**src/rtl/spi0_bus_arbiter_if.sv**
```systemverilog
// Bundle of requester, SPI engine and framing signals around the SPI0 arbiter.
// master: the arbiter's view; slave: the requesters/engine side.
interface spi0_bus_arbiter_if;
  logic       req0_valid;
  logic       req0_ready;
  logic [7:0] req0_data;
  logic       req0_last;
  logic       rsp0_valid;
  logic [7:0] rsp0_data;
  logic       req1_valid;
  logic       req1_ready;
  logic [7:0] req1_data;
  logic       req1_last;
  logic       rsp1_valid;
  logic [7:0] rsp1_data;
  logic       eng_cmd_valid;
  logic       eng_cmd_ready;
  logic [7:0] eng_cmd_data;
  logic       eng_rsp_valid;
  logic [7:0] eng_rsp_data;
  logic       spi0_ss;
  logic [1:0] grant;
  logic       abort;

  modport master (
    input  req0_valid, req0_data, req0_last, req1_valid, req1_data, req1_last,
           eng_cmd_ready, eng_rsp_valid, eng_rsp_data,
    output req0_ready, rsp0_valid, rsp0_data, req1_ready, rsp1_valid, rsp1_data,
           eng_cmd_valid, eng_cmd_data, spi0_ss, grant, abort
  );

  modport slave (
    output req0_valid, req0_data, req0_last, req1_valid, req1_data, req1_last,
           eng_cmd_ready, eng_rsp_valid, eng_rsp_data,
    input  req0_ready, rsp0_valid, rsp0_data, req1_ready, rsp1_valid, rsp1_data,
           eng_cmd_valid, eng_cmd_data, spi0_ss, grant, abort
  );
endinterface

```
**src/rtl/spi0_bus_arbiter.sv**
```systemverilog
// Round-robin arbiter sharing the SPI0 byte engine between two requesters, with ss framing.
// Optional stall timeout/abort enabled by defining SPI0_ARB_TIMEOUT_EN.
//
// state    | meaning
// IDLE     | ss high, no owner; pick a requester
// SETUP    | ss low, waiting SS_SETUP cycles
// ISSUE    | granted requester passed through to engine
// WAIT_RSP | one byte outstanding, waiting for engine response
// HOLD     | ss low, waiting SS_HOLD cycles before release
module spi0_bus_arbiter #(
  parameter int SS_SETUP       = 2,
  parameter int SS_HOLD        = 2,
  parameter int TIMEOUT_CYCLES = 255
) (
  input logic io_clock,
  input logic io_reset,
  spi0_bus_arbiter_if.master bus
);
  localparam int MAX_A = (SS_SETUP > SS_HOLD) ? SS_SETUP : SS_HOLD;
  localparam int MAX_C = (MAX_A > TIMEOUT_CYCLES) ? MAX_A : TIMEOUT_CYCLES;
  localparam int CW    = $clog2(MAX_C + 1);

  typedef enum logic [2:0] {IDLE, SETUP, ISSUE, WAIT_RSP, HOLD} state_t;

  state_t          state_q, state_d;
  logic [CW-1:0]   cnt_q, cnt_d;
  logic [1:0]      grant_q, grant_d;
  logic            ss_q, ss_d;
  logic            ptr_q, ptr_d;
  logic            last_q, last_d;
  logic            abort_c;
  logic            rsp_fwd;
  logic            g_valid, g_last;
  logic [7:0]      g_data;

  assign g_valid = grant_q[1] ? bus.req1_valid : bus.req0_valid;
  assign g_data  = grant_q[1] ? bus.req1_data  : bus.req0_data;
  assign g_last  = grant_q[1] ? bus.req1_last  : bus.req0_last;

`ifdef SPI0_ARB_TIMEOUT_EN
  logic [CW-1:0] tmo_q, tmo_d;
  logic          drop_q, drop_d;
  // a response owed to an aborted byte is swallowed whenever it turns up
  assign rsp_fwd = bus.eng_rsp_valid && !drop_q;
`else
  assign rsp_fwd = bus.eng_rsp_valid;
`endif

  always_comb begin
    state_d           = state_q;
    cnt_d             = cnt_q;
    grant_d           = grant_q;
    ss_d              = ss_q;
    ptr_d             = ptr_q;
    last_d            = last_q;
    abort_c           = 1'b0;
    bus.eng_cmd_valid = 1'b0;
    bus.eng_cmd_data  = 8'h00;
    bus.req0_ready    = 1'b0;
    bus.req1_ready    = 1'b0;
    bus.rsp0_valid    = 1'b0;
    bus.rsp1_valid    = 1'b0;
    bus.rsp0_data     = 8'h00;
    bus.rsp1_data     = 8'h00;
`ifdef SPI0_ARB_TIMEOUT_EN
    tmo_d  = 0;
    drop_d = drop_q && !bus.eng_rsp_valid;
`endif
    case (state_q)
      IDLE: begin
        if (bus.req0_valid || bus.req1_valid) begin
          grant_d = (bus.req0_valid && (!bus.req1_valid || !ptr_q)) ? 2'b01 : 2'b10;
          ss_d    = 1'b0;
          cnt_d   = CW'(SS_SETUP - 1);
          state_d = SETUP;
        end
      end
      SETUP: begin
        if (cnt_q == 0) state_d = ISSUE;
        else            cnt_d   = cnt_q - CW'(1);
      end
      ISSUE: begin
        bus.eng_cmd_valid = g_valid;
        bus.eng_cmd_data  = g_data;
        if (grant_q[1]) bus.req1_ready = bus.eng_cmd_ready;
        else            bus.req0_ready = bus.eng_cmd_ready;
        if (g_valid && bus.eng_cmd_ready) begin
          last_d  = g_last;
          state_d = WAIT_RSP;
        end
`ifdef SPI0_ARB_TIMEOUT_EN
        else if (!g_valid) begin
          if (tmo_q == CW'(TIMEOUT_CYCLES - 1)) begin
            abort_c = 1'b1;
            cnt_d   = CW'(SS_HOLD - 1);
            state_d = HOLD;
          end else begin
            tmo_d = tmo_q + CW'(1);
          end
        end else begin
          tmo_d = tmo_q;
        end
`endif
      end
      WAIT_RSP: begin
        if (rsp_fwd) begin
          if (grant_q[1]) begin
            bus.rsp1_valid = 1'b1;
            bus.rsp1_data  = bus.eng_rsp_data;
          end else begin
            bus.rsp0_valid = 1'b1;
            bus.rsp0_data  = bus.eng_rsp_data;
          end
          if (last_q) begin
            cnt_d   = CW'(SS_HOLD - 1);
            state_d = HOLD;
          end else begin
            state_d = ISSUE;
          end
        end
`ifdef SPI0_ARB_TIMEOUT_EN
        else if (tmo_q == CW'(TIMEOUT_CYCLES - 1)) begin
          abort_c = 1'b1;
          drop_d  = 1'b1;
          cnt_d   = CW'(SS_HOLD - 1);
          state_d = HOLD;
        end else begin
          tmo_d = tmo_q + CW'(1);
        end
`endif
      end
      HOLD: begin
        if (cnt_q == 0) begin
          ss_d    = 1'b1;
          grant_d = 2'b00;
          ptr_d   = ~ptr_q;
          state_d = IDLE;
        end else begin
          cnt_d = cnt_q - CW'(1);
        end
      end
      default: state_d = IDLE;
    endcase
  end

  always_ff @(posedge io_clock) begin
    if (io_reset) begin
      state_q <= IDLE;
      cnt_q   <= '0;
      grant_q <= 2'b00;
      ss_q    <= 1'b1;
      ptr_q   <= 1'b0;
      last_q  <= 1'b0;
`ifdef SPI0_ARB_TIMEOUT_EN
      tmo_q   <= '0;
      drop_q  <= 1'b0;
`endif
    end else begin
      state_q <= state_d;
      cnt_q   <= cnt_d;
      grant_q <= grant_d;
      ss_q    <= ss_d;
      ptr_q   <= ptr_d;
      last_q  <= last_d;
`ifdef SPI0_ARB_TIMEOUT_EN
      tmo_q   <= tmo_d;
      drop_q  <= drop_d;
`endif
    end
  end

  assign bus.spi0_ss = ss_q;
  assign bus.grant   = grant_q;
  assign bus.abort   = abort_c;
endmodule
```
**src/flat_wrapper.sv**
```systemverilog
// flat-port wrapper written by rule: the top's interface ports become plain ports
module spi0_bus_arbiter_flat 
#(
  parameter int SS_SETUP       = 2,
  parameter int SS_HOLD        = 2,
  parameter int TIMEOUT_CYCLES = 255
)
  (io_clock, io_reset, bus_req0_valid, bus_req0_data, bus_req0_last, bus_req1_valid, bus_req1_data, bus_req1_last, bus_eng_cmd_ready, bus_eng_rsp_valid, bus_eng_rsp_data, bus_req0_ready, bus_rsp0_valid, bus_rsp0_data, bus_req1_ready, bus_rsp1_valid, bus_rsp1_data, bus_eng_cmd_valid, bus_eng_cmd_data, bus_spi0_ss, bus_grant, bus_abort);
  spi0_bus_arbiter_if bus_i ();
  input logic io_clock;
  input logic io_reset;
  input wire logic [$bits(bus_i.req0_valid)-1:0] bus_req0_valid;
  input wire logic [$bits(bus_i.req0_data)-1:0] bus_req0_data;
  input wire logic [$bits(bus_i.req0_last)-1:0] bus_req0_last;
  input wire logic [$bits(bus_i.req1_valid)-1:0] bus_req1_valid;
  input wire logic [$bits(bus_i.req1_data)-1:0] bus_req1_data;
  input wire logic [$bits(bus_i.req1_last)-1:0] bus_req1_last;
  input wire logic [$bits(bus_i.eng_cmd_ready)-1:0] bus_eng_cmd_ready;
  input wire logic [$bits(bus_i.eng_rsp_valid)-1:0] bus_eng_rsp_valid;
  input wire logic [$bits(bus_i.eng_rsp_data)-1:0] bus_eng_rsp_data;
  output wire logic [$bits(bus_i.req0_ready)-1:0] bus_req0_ready;
  output wire logic [$bits(bus_i.rsp0_valid)-1:0] bus_rsp0_valid;
  output wire logic [$bits(bus_i.rsp0_data)-1:0] bus_rsp0_data;
  output wire logic [$bits(bus_i.req1_ready)-1:0] bus_req1_ready;
  output wire logic [$bits(bus_i.rsp1_valid)-1:0] bus_rsp1_valid;
  output wire logic [$bits(bus_i.rsp1_data)-1:0] bus_rsp1_data;
  output wire logic [$bits(bus_i.eng_cmd_valid)-1:0] bus_eng_cmd_valid;
  output wire logic [$bits(bus_i.eng_cmd_data)-1:0] bus_eng_cmd_data;
  output wire logic [$bits(bus_i.spi0_ss)-1:0] bus_spi0_ss;
  output wire logic [$bits(bus_i.grant)-1:0] bus_grant;
  output wire logic [$bits(bus_i.abort)-1:0] bus_abort;
  assign bus_i.req0_valid = bus_req0_valid;
  assign bus_i.req0_data = bus_req0_data;
  assign bus_i.req0_last = bus_req0_last;
  assign bus_i.req1_valid = bus_req1_valid;
  assign bus_i.req1_data = bus_req1_data;
  assign bus_i.req1_last = bus_req1_last;
  assign bus_i.eng_cmd_ready = bus_eng_cmd_ready;
  assign bus_i.eng_rsp_valid = bus_eng_rsp_valid;
  assign bus_i.eng_rsp_data = bus_eng_rsp_data;
  assign bus_req0_ready = bus_i.req0_ready;
  assign bus_rsp0_valid = bus_i.rsp0_valid;
  assign bus_rsp0_data = bus_i.rsp0_data;
  assign bus_req1_ready = bus_i.req1_ready;
  assign bus_rsp1_valid = bus_i.rsp1_valid;
  assign bus_rsp1_data = bus_i.rsp1_data;
  assign bus_eng_cmd_valid = bus_i.eng_cmd_valid;
  assign bus_eng_cmd_data = bus_i.eng_cmd_data;
  assign bus_spi0_ss = bus_i.spi0_ss;
  assign bus_grant = bus_i.grant;
  assign bus_abort = bus_i.abort;
  spi0_bus_arbiter #(.SS_SETUP(SS_SETUP), .SS_HOLD(SS_HOLD), .TIMEOUT_CYCLES(TIMEOUT_CYCLES)) u_core (.io_clock(io_clock), .io_reset(io_reset), .bus(bus_i));
endmodule
```
**config.mk**
```make
export PLATFORM = ihp-sg13g2
export DESIGN_NAME = spi0_bus_arbiter_flat
export DESIGN_NICKNAME = d
export VERILOG_FILES = /design/src/rtl/spi0_bus_arbiter_if.sv /design/src/rtl/spi0_bus_arbiter.sv /design/src/flat_wrapper.sv
export SDC_FILE = /design/constraint.sdc
export NUM_CORES = 1
export LEC_CHECK = 0
export BUFFER_PORTS_ARGS = -buffer_cell sg13g2_buf_2
export CORE_MARGIN = 24
export CORE_UTILIZATION = 50
export DETAILED_ROUTE_END_ITERATION = 7
export PLACE_DENSITY = 0.83
export SKIP_CTS_REPAIR_TIMING = 1
export SLEW_MARGIN = 20
export SYNTH_ARGS = -nofsm -noshare
export SYNTH_HDL_FRONTEND = slang
export SYNTH_SLANG_ARGS = --single-unit
```
**constraint.sdc**
```tcl
create_clock -name io_clock -period 3.07 [get_ports io_clock]
set_input_delay 0.614 -clock io_clock [delete_from_list [all_inputs] [get_ports io_clock]]
set_output_delay 0.614 -clock io_clock [all_outputs]
set_load 0.01 [all_outputs]
```
**ihp-sg13g2_excerpts/config.mk**
```make
# From ihp-sg13g2/config.mk (excerpt)
# The design's config.mk overrides what is set with ?=.
export DONT_USE_CELLS += \
sg13g2_lgcp_1 \
sg13g2_sighold \
sg13g2_slgcp_1 \
sg13g2_dfrbp_2
export IO_PLACER_V ?= Metal2
export IO_PLACER_H ?= Metal3
export CORE_MARGIN ?= 17.5
export PLACE_DENSITY ?= 0.65
export MIN_ROUTING_LAYER    ?= Metal2
export MAX_ROUTING_LAYER    ?= Metal5
```
**ihp-sg13g2_excerpts/tech.lef**
```lef
# From ihp-sg13g2/lef/sg13g2_tech.lef (excerpt)
LAYER Metal2
  TYPE ROUTING ;
  DIRECTION VERTICAL ;
  PITCH 0.48 ;
  WIDTH 0.20 ;
END Metal2
LAYER Metal3
  TYPE ROUTING ;
  DIRECTION HORIZONTAL ;
  PITCH 0.42 ;
  WIDTH 0.20 ;
END Metal3
LAYER Metal4
  TYPE ROUTING ;
  DIRECTION VERTICAL ;
  PITCH 0.48 ;
  WIDTH 0.20 ;
END Metal4
LAYER Metal5
  TYPE ROUTING ;
  DIRECTION HORIZONTAL ;
  PITCH 0.42 ;
  WIDTH 0.20 ;
END Metal5
# From ihp-sg13g2/lef/sg13g2_stdcell.lef (excerpt)
SITE CoreSite
  CLASS CORE ;
  SIZE 0.48 BY 3.78 ;
END CoreSite
```
**ihp-sg13g2_excerpts/setRC.tcl**
```tcl
# From ihp-sg13g2/setRC.tcl (excerpt)
# Resistance in kohm and capacitance in pF, per um of wire. Final timing uses extracted values instead.
set_layer_rc -layer Metal2 -resistance 2.53519E-03 -capacitance 1.69121E-04
set_layer_rc -layer Metal3 -resistance 1.54329E-03 -capacitance 1.82832E-04
set_layer_rc -layer Metal4 -resistance 6.31424E-04 -capacitance 1.66454E-04
set_layer_rc -layer Metal5 -resistance 6.84051E-04 -capacitance 8.57431E-05
set_wire_rc -signal -resistance 2.07259E-03 -capacitance 1.73072E-04
set_wire_rc -clock -resistance 2.48603E-03 -capacitance 1.44812E-04
```
**ihp-sg13g2_excerpts/cells.lib**
```liberty
/* Excerpt of the cell library that the flow read, with its values unchanged. Cells: for some kinds
   of gate, the type with the most instances after synthesis of run 1. It also covers part of the
   worst setup path after layout of run 1. Some of that path's arcs have their delay table, in full.
   Other cells, attributes and tables are omitted. */
/* ihp-sg13g2/lib/sg13g2_stdcell_typ_1p20V_25C.lib */
library (sg13g2_stdcell_typ_1p20V_25C) {
  delay_model : table_lookup;
  capacitive_load_unit (1,pf);
  leakage_power_unit : "1pW";
  time_unit : "1ns";
  voltage_unit : "1V";
  nom_temperature : 25;
  nom_voltage : 1.2;
  operating_conditions (sg13g2_stdcell_typ_1p20V_25C) {
    process : 1;
    temperature : 25;
    voltage : 1.2;
  }
  lu_table_template (TIMING_DELAY_7x7ds1) {
    variable_1 : input_net_transition;
    variable_2 : total_output_net_capacitance;
  }
  cell (sg13g2_a21oi_1) {
    area : 9.072;
    cell_leakage_power : 114.477;
    pin (Y) {
      direction : "output";
      function : "!((A1*A2)+B1)";
    }
    pin (A1) {
      direction : "input";
      capacitance : 0.00301392;
      rise_capacitance : 0.00298592;
      fall_capacitance : 0.00304192;
    }
    pin (A2) {
      direction : "input";
      capacitance : 0.00304949;
      rise_capacitance : 0.00309582;
      fall_capacitance : 0.00300316;
    }
    pin (B1) {
      direction : "input";
      capacitance : 0.00287829;
      rise_capacitance : 0.0029488;
      fall_capacitance : 0.00280779;
    }
  }
  cell (sg13g2_and2_1) {
    area : 9.072;
    cell_leakage_power : 137.61;
    pin (X) {
      direction : "output";
      function : "(A*B)";
    }
    pin (A) {
      direction : "input";
      capacitance : 0.00254256;
      rise_capacitance : 0.00254437;
      fall_capacitance : 0.00254074;
    }
    pin (B) {
      direction : "input";
      capacitance : 0.00253612;
      rise_capacitance : 0.0025895;
      fall_capacitance : 0.00248274;
    }
  }
  cell (sg13g2_buf_2) {
    area : 9.072;
    pin (X) {
      direction : "output";
      function : "A";
      timing () {
        related_pin : "A";
        timing_sense : positive_unate;
        timing_type : combinational;
        cell_rise (TIMING_DELAY_7x7ds1) {
          index_1 ("0.0186, 0.0966, 0.174, 0.3294, 0.6408, 1.263, 2.5074");
          index_2 ("0.001, 0.0468, 0.078, 0.1296, 0.216, 0.36, 0.6");
          values ( \
            "0.0560683, 0.126202, 0.169967, 0.241918, 0.362315, 0.562233, 0.895548", \
            "0.0935084, 0.164723, 0.20844, 0.280341, 0.400506, 0.601202, 0.934418", \
            "0.117733, 0.190429, 0.234213, 0.306203, 0.42641, 0.626761, 0.960431", \
            "0.152792, 0.229717, 0.272788, 0.344359, 0.46425, 0.664215, 0.997503", \
            "0.200937, 0.287749, 0.330368, 0.401223, 0.520785, 0.719891, 1.05289", \
            "0.26609, 0.368462, 0.411913, 0.48229, 0.601108, 0.800279, 1.13212", \
            "0.354724, 0.48041, 0.528316, 0.600564, 0.719995, 0.917843, 1.24889" \
          );
        }
      }
    }
    pin (A) {
      direction : "input";
      capacitance : 0.00261926;
      rise_capacitance : 0.002663;
      fall_capacitance : 0.00257552;
    }
  }
  cell (sg13g2_dfrbpq_1) {
    area : 48.9888;
    cell_leakage_power : 510.516;
    pin (Q) {
      direction : "output";
      function : "IQ";
    }
    pin (CLK) {
      direction : "input";
      capacitance : 0.00276968;
      rise_capacitance : 0.00296935;
      fall_capacitance : 0.00253673;
    }
    pin (D) {
      direction : "input";
      capacitance : 0.00141962;
      rise_capacitance : 0.00140953;
      fall_capacitance : 0.00142972;
    }
    pin (RESET_B) {
      direction : "input";
      capacitance : 0.00508666;
      rise_capacitance : 0.00509659;
      fall_capacitance : 0.00507838;
    }
    ff (IQ,IQN) {
      clear : "RESET_B'";
      clocked_on : "CLK";
      next_state : "D";
    }
  }
  cell (sg13g2_nand2_1) {
    area : 7.2576;
    cell_leakage_power : 81.2456;
    pin (Y) {
      direction : "output";
      function : "!(A*B)";
    }
    pin (A) {
      direction : "input";
      capacitance : 0.00288593;
      rise_capacitance : 0.00292764;
      fall_capacitance : 0.00284422;
    }
    pin (B) {
      direction : "input";
      capacitance : 0.00297812;
      rise_capacitance : 0.00309603;
      fall_capacitance : 0.0028602;
    }
  }
  cell (sg13g2_nand3_1) {
    area : 9.072;
    pin (Y) {
      direction : "output";
      function : "!(A*B*C)";
      timing () {
        related_pin : "B";
        timing_sense : negative_unate;
        timing_type : combinational;
        cell_fall (TIMING_DELAY_7x7ds1) {
          index_1 ("0.0186, 0.0966, 0.174, 0.3294, 0.6408, 1.263, 2.5074");
          index_2 ("0.001, 0.0234, 0.039, 0.0648, 0.108, 0.18, 0.3");
          values ( \
            "0.0533148, 0.188643, 0.281644, 0.435409, 0.692412, 1.12095, 1.83511", \
            "0.0793009, 0.223065, 0.316535, 0.470481, 0.727995, 1.15692, 1.87092", \
            "0.0964369, 0.254611, 0.349713, 0.504202, 0.761771, 1.19054, 1.9057", \
            "0.119542, 0.308527, 0.411013, 0.569884, 0.82877, 1.25777, 1.97299", \
            "0.151558, 0.395689, 0.514605, 0.689952, 0.960926, 1.39386, 2.10871", \
            "0.19783, 0.52577, 0.675432, 0.886294, 1.19177, 1.65365, 2.38264", \
            "0.268195, 0.709684, 0.911292, 1.18024, 1.55747, 2.09096, 2.88425" \
          );
        }
      }
    }
    pin (A) {
      direction : "input";
      capacitance : 0.00287977;
      rise_capacitance : 0.00291574;
      fall_capacitance : 0.0028438;
    }
    pin (B) {
      direction : "input";
      capacitance : 0.00300949;
      rise_capacitance : 0.00311491;
      fall_capacitance : 0.00290407;
    }
    pin (C) {
      direction : "input";
      capacitance : 0.00297917;
      rise_capacitance : 0.00310025;
      fall_capacitance : 0.00285809;
    }
  }
  cell (sg13g2_nor2_1) {
    area : 7.2576;
    cell_leakage_power : 82.9235;
    pin (Y) {
      direction : "output";
      function : "!(A+B)";
    }
    pin (A) {
      direction : "input";
      capacitance : 0.00304068;
      rise_capacitance : 0.00301218;
      fall_capacitance : 0.00306918;
    }
    pin (B) {
      direction : "input";
      capacitance : 0.00291906;
      rise_capacitance : 0.00299277;
      fall_capacitance : 0.00284534;
    }
  }
}
```
After elaboration in Yosys (flattened, before gate mapping)
Cells that the tools add are included.
Operators by class
  multiplexer cells: 40
  bitwise operators: 1
  order comparisons: 0
  div/mod/pow operators: 0
  shift operators: 0
  add/subtract/negate cells: 1
  $mul: 0
  reductions and logical operators: 16
  eq/ne operators: 11
Operator list (number)
  8-bit 2-to-1 mux: 12
  8-bit case mux with 3 select lines: 1
  3-bit 2-to-1 mux: 6
  1-bit 2-to-1 mux: 15
  3-bit case mux with 5 select lines: 1
  2-bit by 1-bit != test with 1-bit output (second input constant): 5
  5-bit AND reduction: 2
  8-bit logical NOT: 1
  8-bit by 1-bit subtractor with 8-bit output (second input constant): 1
  3-bit by 2-bit equality test with 1-bit output (second input constant): 2
  2-bit 2-to-1 mux: 3
  2-bit != test (second input constant): 2
  2-bit case mux with 2 select lines: 1
  2-bit AND reduction: 2
  3-bit by 1-bit equality test with 1-bit output (second input constant): 1
  3-bit equality test (second input constant): 1
  3-bit logical NOT: 1
  3-bit AND reduction: 1
  3-bit nonzero test: 1
  1-bit logical AND: 2
  1-bit logical NOT: 2
  1-bit logical OR: 2
  1-bit case mux with 2 select lines: 1
  2-bit nonzero test: 1
  2 further kinds: 2
Word-level totals
  bits in latches: 0
  bits in read-only memories: 0
  memories kept: 0
  input port bits: 32
  bits in writable memories: 0
  output and inout port bits: 33
  word-level logic and storage cells: 75
  flip-flop bits (word level): 16

Longest topological paths before layout
Gate-level depths: netlist of run 1.
  word-level depth: 6
  gate-level depth with buffers: 7

Least setup slack after synthesis of run 1
No wires, ideal clock.
  path type: input-to-output
  start point: in bus_eng_rsp_valid
  end point: out bus_rsp0_data[0]
  stages on the path: 3
  data required time: 2.456 ns
  slack: 1.424 ns
  buffers on the path: 0
  arrival time: 1.032 ns
  path through: nand3_1 -> nor2_2 -> and2_1
Between the ends
  longest elaborated chain between the ends: 2
RTL lines
  start, declared: RTL line flat_wrapper.sv:19  | input wire logic [$bits(bus_i.eng_rsp_valid)-1:0] bus_eng_rsp_valid;
  8-bit 2-to-1 mux: RTL line spi0_bus_arbiter.sv:106  | if (rsp_fwd) begin
  8-bit 2-to-1 mux: RTL line spi0_bus_arbiter.sv:69  | case (state_q)
  end, declared: RTL line flat_wrapper.sv:23  | output wire logic [$bits(bus_i.rsp0_data)-1:0] bus_rsp0_data;
Every way passes these cells.

Worst setup path after layout of run 1
  start point: in bus_eng_rsp_valid
  end point: out bus_rsp1_data[2]
Between the ends
  longest elaborated chain between the ends: 2
RTL lines
  8-bit 2-to-1 mux: RTL line spi0_bus_arbiter.sv:106
  8-bit 2-to-1 mux: RTL line spi0_bus_arbiter.sv:69
  end, declared: RTL line flat_wrapper.sv:26  | output wire logic [$bits(bus_i.rsp1_data)-1:0] bus_rsp1_data;
Every way passes these cells.

Use of the excerpt's cells after synthesis of run 1
Instances and area
  and2_1: number 30, area of all instances 272.2 sq um
  a21oi_1: number 18, area of all instances 163.3 sq um
  nand2_1: number 17, area of all instances 123.4 sq um
  nor2_1: number 17, area of all instances 123.4 sq um
  dfrbpq_1: number 16, area of all instances 783.8 sq um
  nand3_1: number 8, area of all instances 72.6 sq um
  other types (26): number 68, area of all instances 782.0 sq um
  all cells: number 174, area of all instances 2320.6 sq um

Cell delays on the worst setup path of the routed design of run 1
Extracted parasitics: loads include the wires, and delays are computed at the effective capacitance, not at the whole load.
Launch
  path type: input-to-output
  arrival at the input port: 0.6140 ns
Arc by arc
  buf_2: arc A->X, transitions rise->rise, input wire delay 0.0000 ns, slew at the input 0.0001 ns, fanout 5, load capacitance 0.0196 pF, cell delay 0.0755 ns
  nand3_1: arc B->Y, transitions rise->fall, input wire delay 0.0001 ns, slew at the input 0.0492 ns, fanout 2, load capacitance 0.0141 pF, cell delay 0.1443 ns
  nor2_2: arc B->Y, transitions fall->rise, input wire delay 0.0002 ns, slew at the input 0.1366 ns, fanout 2, load capacitance 0.0074 pF, cell delay 0.0831 ns
  buf_1: arc A->X, transitions rise->rise, input wire delay 0.0000 ns, slew at the input 0.0663 ns, fanout 8, load capacitance 0.0276 pF, cell delay 0.1476 ns
  and2_1: arc B->X, transitions rise->rise, input wire delay 0.0002 ns, slew at the input 0.1185 ns, fanout 1, load capacitance 0.0037 pF, cell delay 0.1161 ns
  buf_2: arc A->X, transitions rise->rise, input wire delay 0.0000 ns, slew at the input 0.0306 ns, fanout 1, load capacitance 0.0199 pF, cell delay 0.0907 ns
End of the path
  arrival time: 1.2722 ns
  data required time: 2.4560 ns
  slack: 1.1838 ns

==> results of run 1 <==
==> worst max-delay path, cell delays in order <==
cell	delay (ps)
buf_2	80
nand3_1	140
nor2_2	80
buf_1	150
and2_1	120
buf_2	90
==> cell usage after synthesis (all sizes together) <==
library cell / instances
tielo: 1
o21ai: 6
nor2b: 2
nor2: 20
nand4: 1
and2: 30
dfrbpq: 16
or2: 3
nand2b: 4
nor4: 3
and3: 2
a22oi: 1
xor2: 2
inv: 6
mux2: 3
nand2: 19
a21o: 7
nor3: 6
nand3: 8
tiehi: 1
and4: 1
a221oi: 3
a21oi: 22
buf: 7
==> cell families after synthesis <==
logic type | after synthesis
AOI/OAI and AO/OA | 39
xor gates and xnor gates | 2
buffers and inverters | 13
DFF | 16
muxes | 3
other | 2
and+or+nand+nor | 99
==> stage by stage <==
step	setup slack, ps	total power, mW	utilization	instance area [µm²]	cells
after floorplan	1420	0.732	-	2430	189
after global placement	1190	0.834	0.688	2990	254
after detailed placement	1190	0.837	0.688	2990	254
after CTS	1190	0.913	0.698	3040	259
after global routing	1050	0.976	0.698	3040	259
final	1180	0.914	0.698	3040	259
==> per-layer routing <==
layer,GRT usage,vias to the layer above,routed length [µm]
Metal1,-,754,-
Metal3,0.109,30,3170
Metal4,0,0,149
Metal5,0,-,0
Metal2,0.133,596,2670
==> layout make-up <==
type                            instances  area [µm²]  area share
Multi-Input combinational cell        143        1420       0.466
Timing Repair Buffer                   72         637       0.210
Sequential cell                        16         784       0.258
Inverter                                6        32.7      0.0108
Tie cell                               17         123      0.0406
Clock buffer                            5        45.4      0.0149
==> worst paths after layout <==
check	start	cells after the start	to	slack, ps
worst max-delay path	bus_eng_rsp_valid	6	bus_rsp1_data[2]	1180
worst min-delay path	u_core.cnt_q[7]$_SDFFE_PP0P_	2	u_core.cnt_q[7]$_SDFFE_PP0P_	280
worst max register to register	u_core.state_q[2]$_SDFFE_PP0P_	5	u_core.cnt_q[6]$_SDFFE_PP0P_	1460
worst min register to register	u_core.cnt_q[7]$_SDFFE_PP0P_	2	u_core.cnt_q[7]$_SDFFE_PP0P_	280
==> power by group <==
part           internal (mW)  switching [mW]
clock network         0.0322          0.0433
registers              0.363          0.0401
logic                  0.190           0.245
==> registers in the layout, indices dropped and copies added, names as in the netlist <==
name	flops
u_core.bus.spi0_ss	1
u_core.cnt_q	8
u_core.last_q	1
u_core.state_q	3
u_core.bus.grant	2
u_core.ptr_q	1
==> impl_metrics.json, run 1 <==
{
  "status": "finished, final reports clean",
  "synth_comb_area_leader": "simple AND/OR/NAND/NOR gates",
  "drv_fanout": 0,
  "drv_slew": 0,
  "fin_setup_tns_ps": 0,
  "syn2layout_area_growth_pct": 30.9,
  "leakage_nw": 96.4,
  "post-route-period-util": 0.614,
  "clk_latency_ps": 180,
  "clock-root-buffer": "buf_2",
  "coreArea_um2": 4350,
  "synth_xor_area_frac": 0.0125,
  "hold_violations": 0,
  "final_nets": 293,
  "chipHeight_um": 116,
  "wl_per_cell_um": 23.1,
  "rows": 17,
  "drv_cap": 0,
  "mostFrequentLayoutCell": "buf_2",
  "netlist.area_leader.share": 0.338,
  "htree_levels": 2,
  "cts_buffers": 5,
  "fin_skew_ps": 8.88,
  "grt_max_degree": 9,
  "timing.final.crit_period_ps": 1890,
  "synth-seq-cells": 16,
  "antenna_found_initial": 0,
  "vdd_ir_drop_max_uv": 4500,
  "rsz0062_at_grt": "false",
  "synth_area_leaders": "dfrbpq_1 (34%), and2_1 (12%), a21oi_1 (7.0%)",
  "cts_tree": "done",
  "muxShareOfSynthArea": 0.0235,
  "routed_wirelength_mm": 5.99,
  "clk_pin_slew_ps": 40,
  "fill_cells": 241,
  "die_w_um": 116,
  "synth-simple-area-share": 0.393,
  "p_per_area_nw_per_um2": 301,
  "antenna-diode-count": 0,
  "criticalPathCategory": "input pin to output pin",
  "worstPathArrival_ps": 1270,
  "hold_ws_ps": 282,
  "grt_pass1_vias": 1335,
  "grt_pass1_wl_mm": 9.05,
  "required_ps": 2460,
  "tap-cell-count": 0,
  "synth_cell_type_count": 32,
  "ys_warn_count": 1,
  "max_freq_mhz": 530,
  "vias_per_cell": 5.33,
  "cts.sinks": 16,
  "worst_pin_slew_ps": 620,
  "vias": 1380,
  "layout_common_cells": "buf_2 (68), and2_1 (30), a21oi_1 (18)",
  "yosysSeqAreaShare": 0.338,
  "end_kind": "output pin",
  "grt_use_total": 0.0599,
  "clockBufferDepth": 2,
  "drtIter0Drc": 136,
  "worstPathMaxFanout": 8,
  "firstDrtPassIters": 4,
  "grt-ovfl-total": 0,
  "synthCells": 174,
  "layout-drive-gt1-share": 0.324,
  "io_pins": 65,
  "gp_congestion": 0.626,
  "drc": 0,
  "syn_avg_cell_area_um2": 13.3,
  "dieArea_um2": 13500,
  "start_util": 0.534,
  "portBuffers": 63,
  "timing.slew.headroom": 0.753,
  "hp-class": "flop to flop",
  "setup_violations": 0,
  "syn-cell-area_um2": 2320,
  "critPathLaunchType": "input pin",
  "synth_compound_area_frac": 0.181,
  "final_antenna_net_count": 0,
  "dp_hpwl_mm": 5.09,
  "yosys.area.top_type": "dfrbpq_1"
}
(Power assumes the default switching activity.)
==> run 2, diff against run 1 <==
CORE_UTILIZATION = 49   (was 50)
PLACE_DENSITY = 0.81   (was 0.83)
clock period = 1.8 ns   (was 3.07 ns; I/O delays follow)
==> run 2 against run 1 <==
Compared with the run above:
- sequential cell count stayed put
- cell count is 0.39% higher
- first-iteration DRC count is 0.74% lower
- non-clock buffer count is 1 higher
- clock-buffer cell count stayed put
- worst setup slack worse by 910 ps
- register-to-register slack worse by 1000 ps
- clock power is 70% higher
- hold slack better by 5.6 ps
- die area is 1.2% higher
- clock skew is 0.62 ps higher
- largest power group unchanged
==> impl_metrics.json, run 2 (synthesis gave the netlist of run 1 again) <==
{
  "cts_tree": "done",
  "syn2layout_area_growth_pct": 31.2,
  "post-route-period-util": 0.850,
  "antenna_found_initial": 0,
  "fin_skew_ps": 9.49,
  "layout_setup_ws_ps": 269,
  "gp_congestion": 0.638,
  "multi_input_area_um2": 1420,
  "portBuffers": 63,
  "path_cells": "buf_1, nor2b_2, nand2_1, nor2_1, buf_2",
  "layout_common_cells": "buf_2 (68), and2_1 (30), a21oi_1 (18)",
  "clock-root-buffer": "buf_2",
  "critPathLaunchType": "flop",
  "hp-class": "flop to flop",
  "fin_setup_tns_ps": 0,
  "rsz0062_at_grt": "false",
  "vias_per_cell": 5.32,
  "criticalPathCategory": "flop to output pin",
  "grt_max_degree": 9,
  "p_per_area_nw_per_um2": 515,
  "dp_hpwl_mm": 5.10,
  "end_kind": "output pin",
  "seqCellArea_um2": 784,
  "hold_violations": 0,
  "timing.final.crit_period_ps": 1530,
  "antenna-diode-count": 0,
  "grt_pass1_vias": 1354,
  "final_antenna_net_count": 0,
  "die_w_um": 117,
  "rows": 17,
  "clk_pin_slew_ps": 50,
  "timing.slew.headroom": 0.906,
  "setup_violations": 0,
  "drtIter0Drc": 135,
  "worst_pin_slew_ps": 237,
  "cts_buffers": 5,
  "drv_fanout": 0,
  "grt-ovfl-total": 0,
  "drc": 0,
  "top_register": "u_core.cnt_q",
  "clockBufferDepth": 2,
  "cts.sinks": 16,
  "routed_wirelength_mm": 5.94,
  "critPathTopFamily": "simple AND/OR/NAND/NOR gates",
  "critical_path.max_stage_delay_ps": 240,
  "worstPathMaxFanout": 8,
  "mostFrequentLayoutCell": "buf_2",
  "leakage_nw": 98.9,
  "vias": 1384,
  "final_nets": 294,
  "grt_pass1_wl_mm": 8.99,
  "critPathBufInv": 2,
  "worstPathArrival_ps": 1170,
  "drv_cap": 0,
  "max_freq_mhz": 653,
  "required_ps": 1440,
  "grt_use_total": 0.0593,
  "htree_levels": 2,
  "coreArea_um2": 4410,
  "slowest_stage": "dfrbpq_1",
  "fill_cells": 241,
  "clk_latency_ps": 180,
  "layout-drive-gt1-share": 0.323,
  "firstDrtPassIters": 5,
  "post-place-ws_ps": 423,
  "io_pins": 65,
  "start_util": 0.526,
  "drv_slew": 0,
  "largest_register_ffs": 8,
  "wl_per_cell_um": 22.8,
  "status": "finished, final reports clean",
  "tap-cell-count": 0,
  "final_core_util": 0.690,
  "vdd_ir_drop_max_uv": 11700,
  "dieArea_um2": 13600,
  "chipHeight_um": 117
}
[run 2: area by class of cell]
cell class,count,area share
inverters,6,0.0107
tie cells,17,0.0405
repair buffers,73,0.212
flip-flops and latches,16,0.257
multi-input cells,143,0.465
clock buffers,5,0.0149
[run 2: tightest hold or removal path, delay by kind of cell, from the launching register on]
kind / cells / cell delay, ps
flops: 1 / 190
simple gates: 1 / 40
compound gates: 1 / 30
[run 2: routing by layer]
metal   routed length (µm)  track usage
Metal2                2690        0.132
Metal3                3150        0.107
Metal4                  94            0
Metal5                   0            0
[run 2: final timing paths]
check / from / endpoint / slack, ps / cells after the start
worst max-delay path: u_core.state_q[2]$_SDFFE_PP0P_ / bus_eng_cmd_data[3] / 270 / 5
worst min register to register: u_core.cnt_q[7]$_SDFFE_PP0P_ / u_core.cnt_q[7]$_SDFFE_PP0P_ / 290 / 2
worst max register to register: u_core.state_q[2]$_SDFFE_PP0P_ / u_core.cnt_q[2]$_SDFFE_PP0P_ / 430 / 7
worst min-delay path: u_core.cnt_q[7]$_SDFFE_PP0P_ / u_core.cnt_q[7]$_SDFFE_PP0P_ / 290 / 2
[run 2: power breakdown]
part,total (mW),switching (mW),internal [mW]
sequential,0.689,0.0689,0.620
combinational,0.750,0.422,0.327
clock,0.128,0.0734,0.0548
total,1.57,0.565,1.00
[run 2: per-stage QoR]
stage / cell area, µm² / hold slack, ps / total power [mW] / instances
6_report: 3040 / 287 / 1.57 / 260
5_1_grt: 3040 / 304 / 1.69 / 260
4_1_cts: 3040 / 290 / 1.57 / 260
3_5_place_dp: 3000 / 276 / 1.44 / 255
3_3_place_gp: 3000 / 273 / 1.43 / 255
2_1_floorplan: 2430 / 257 / 1.25 / 189
==> run 3, diff against run 2 <==
ABC_AREA = 1   (was not set)
PLACE_DENSITY = 0.82   (was 0.81)
==> run 3 against run 2 <==
Compared with the run above:
- global-route usage decreased by 0.21 points
- worst setup slack about the same
- sequential power increased by 4.6%
- first-iteration DRC count decreased by 21%
- routed wire length decreased by 6.4%
- largest cell class unchanged
- highest routed layer unchanged
==> impl_metrics.json, run 3 <==
{
  "dp_hpwl_mm": 4.71,
  "grt-ovfl-total": 0,
  "coreArea_um2": 4320,
  "ys.flop_type": "dfrbpq_1",
  "wl_per_cell_um": 19.0,
  "cts_tree": "done",
  "antenna_found_initial": 0,
  "cts.sinks": 16,
  "synth_common_cells": "nand2_1 (56), nor2_1 (36), inv_1 (31)",
  "synth_cell_type_count": 20,
  "synthCells": 207,
  "syn2layout_area_growth_pct": 33.3,
  "drv_fanout": 0,
  "fin_skew_ps": 6.37,
  "worstPathArrival_ps": 1170,
  "place_area_um2": 2910,
  "routed_wirelength_mm": 5.56,
  "mostFrequentLayoutCell": "buf_2",
  "grt_pass1_vias": 1372,
  "syn-cell-area_um2": 2240,
  "status": "finished, final reports clean",
  "criticalPathCategory": "flop to output pin",
  "layout-drive-gt1-share": 0.250,
  "fin_setup_tns_ps": 0,
  "use_metal3": 0.0997,
  "final_core_util": 0.692,
  "hp-class": "flop to flop",
  "largest_register_ffs": 8,
  "drc": 0,
  "synth.most_common_cell": "nand2_1",
  "synth_area_leaders": "dfrbpq_1 (35%), nand2_1 (18%), a21oi_1 (12%)",
  "p_per_area_nw_per_um2": 574,
  "vias": 1455,
  "io_pins": 65,
  "hold_depth": 1,
  "ys_warn_count": 1,
  "rrSetupSlack_ps": 350,
  "post-route-period-util": 0.850,
  "grt_use_total": 0.0572,
  "grt_max_degree": 9,
  "synth-seq-cells": 16,
  "worst_pin_slew_ps": 326,
  "final_antenna_net_count": 0,
  "max_freq_mhz": 653,
  "grt_pass1_wl_mm": 8.65,
  "final_nets": 326,
  "clk_pin_slew_ps": 50,
  "metal3_length_mm": 2.86,
  "hold_violations": 0,
  "gp_congestion": 0.589,
  "rows": 17,
  "firstDrtPassIters": 4,
  "dieArea_um2": 13400,
  "timing.final.crit_period_ps": 1530,
  "netlist.area_leader.share": 0.350,
  "end_kind": "output pin",
  "cts_buffers": 5,
  "use_metal4": 0,
  "setup_violations": 0,
  "yosysSeqAreaShare": 0.350,
  "start_util": 0.519,
  "final_cell_area_um2": 2990,
  "wl_metal2_mm": 2.62,
  "critPathLaunchType": "flop",
  "rr_worst_depth": 8,
  "rsz0062_at_grt": "false",
  "tap-cell-count": 0,
  "leakage_nw": 95.0,
  "timing.slew.headroom": 0.870,
  "syn_avg_cell_area_um2": 10.8,
  "clock-root-buffer": "buf_2",
  "htree_levels": 2,
  "drtIter0Drc": 107,
  "required_ps": 1440,
  "drv_cap": 0,
  "clockBufferDepth": 2,
  "clk_latency_ps": 180,
  "layout_common_cells": "buf_2 (68), nand2_1 (56), nor2_1 (36)",
  "use_metal2": 0.133,
  "die_w_um": 116,
  "portBuffers": 63,
  "antenna-diode-count": 0,
  "chipHeight_um": 116,
  "wl_metal4_um": 78,
  "grt_busiest_layer": "Metal2",
  "yosys.area.top_type": "dfrbpq_1",
  "top_register": "u_core.cnt_q",
  "worstPathMaxFanout": 8,
  "vias_per_cell": 4.98,
  "vdd_ir_drop_max_uv": 9540,
  "drv_slew": 0
}
==> run 3: cell type report <==
class	count	area (µm²)
Fill cell	238	1330
Multi-Input combinational cell	150	1210
Sequential cell	16	784
Timing Repair Buffer	72	644
Inverter	32	180
Tie cell	17	123
Clock buffer	5	45.4
==> run 3: power by group <==
group / switching, mW / total [mW] / internal, mW
clock network: 0.0735 / 0.128 / 0.0548
logic: 0.550 / 0.866 / 0.316
registers: 0.0639 / 0.721 / 0.657
==> run 3: worst paths after layout <==
| check | from | to |
|---|---|---|
| worst max-delay path | u_core.state_q[2]$_SDFFE_PP0P_ | bus_req1_ready |
| worst min-delay path | u_core.ptr_q$_SDFFE_PP0P_ | u_core.ptr_q$_SDFFE_PP0P_ |
| worst max register to register | u_core.cnt_q[0]$_SDFFE_PP0P_ | u_core.cnt_q[0]$_SDFFE_PP0P_ |
| worst min register to register | u_core.ptr_q$_SDFFE_PP0P_ | u_core.ptr_q$_SDFFE_PP0P_ |
==> run 3: stage by stage <==
| step | std cells | setup WS (ps) | hold WS, ps | power (mW) |
|---|---|---|---|---|
| 6_report | 292 | 270 | 302 | 1.72 |
| 4_1_cts | 289 | 177 | 311 | 1.71 |
| 2_1_floorplan | 222 | 566 | 262 | 1.34 |
| 3_5_place_dp | 284 | 360 | 298 | 1.58 |
| 3_3_place_gp | 284 | 415 | 287 | 1.57 |
| 5_1_grt | 292 | 105 | 294 | 1.88 |
==> run 3: logic make-up after synthesis <==
logic type	Yosys count	synth area share
AOI/OAI and AO/OA	35	0.144
buffers and inverters	39	0.104
DFF	16	0.350
other	2	0.00648
and+or+nand+nor	115	0.396
==> run 3: layer usage <==
layer | up-vias | part of all wire
Metal5 | - | 0
Metal1 | 805 | -
Metal3 | 13 | 0.51
Metal4 | 0 | 0.014
Metal2 | 637 | 0.47
==> run 3: worst max-delay path, cell delays in order (launching register included) <==
cell      delay [ps]
dfrbpq_1         190
inv_1            100
nand2_1           90
nor2_1           120
inv_1            110
buf_1            160
nor3_1           110
buf_2            120
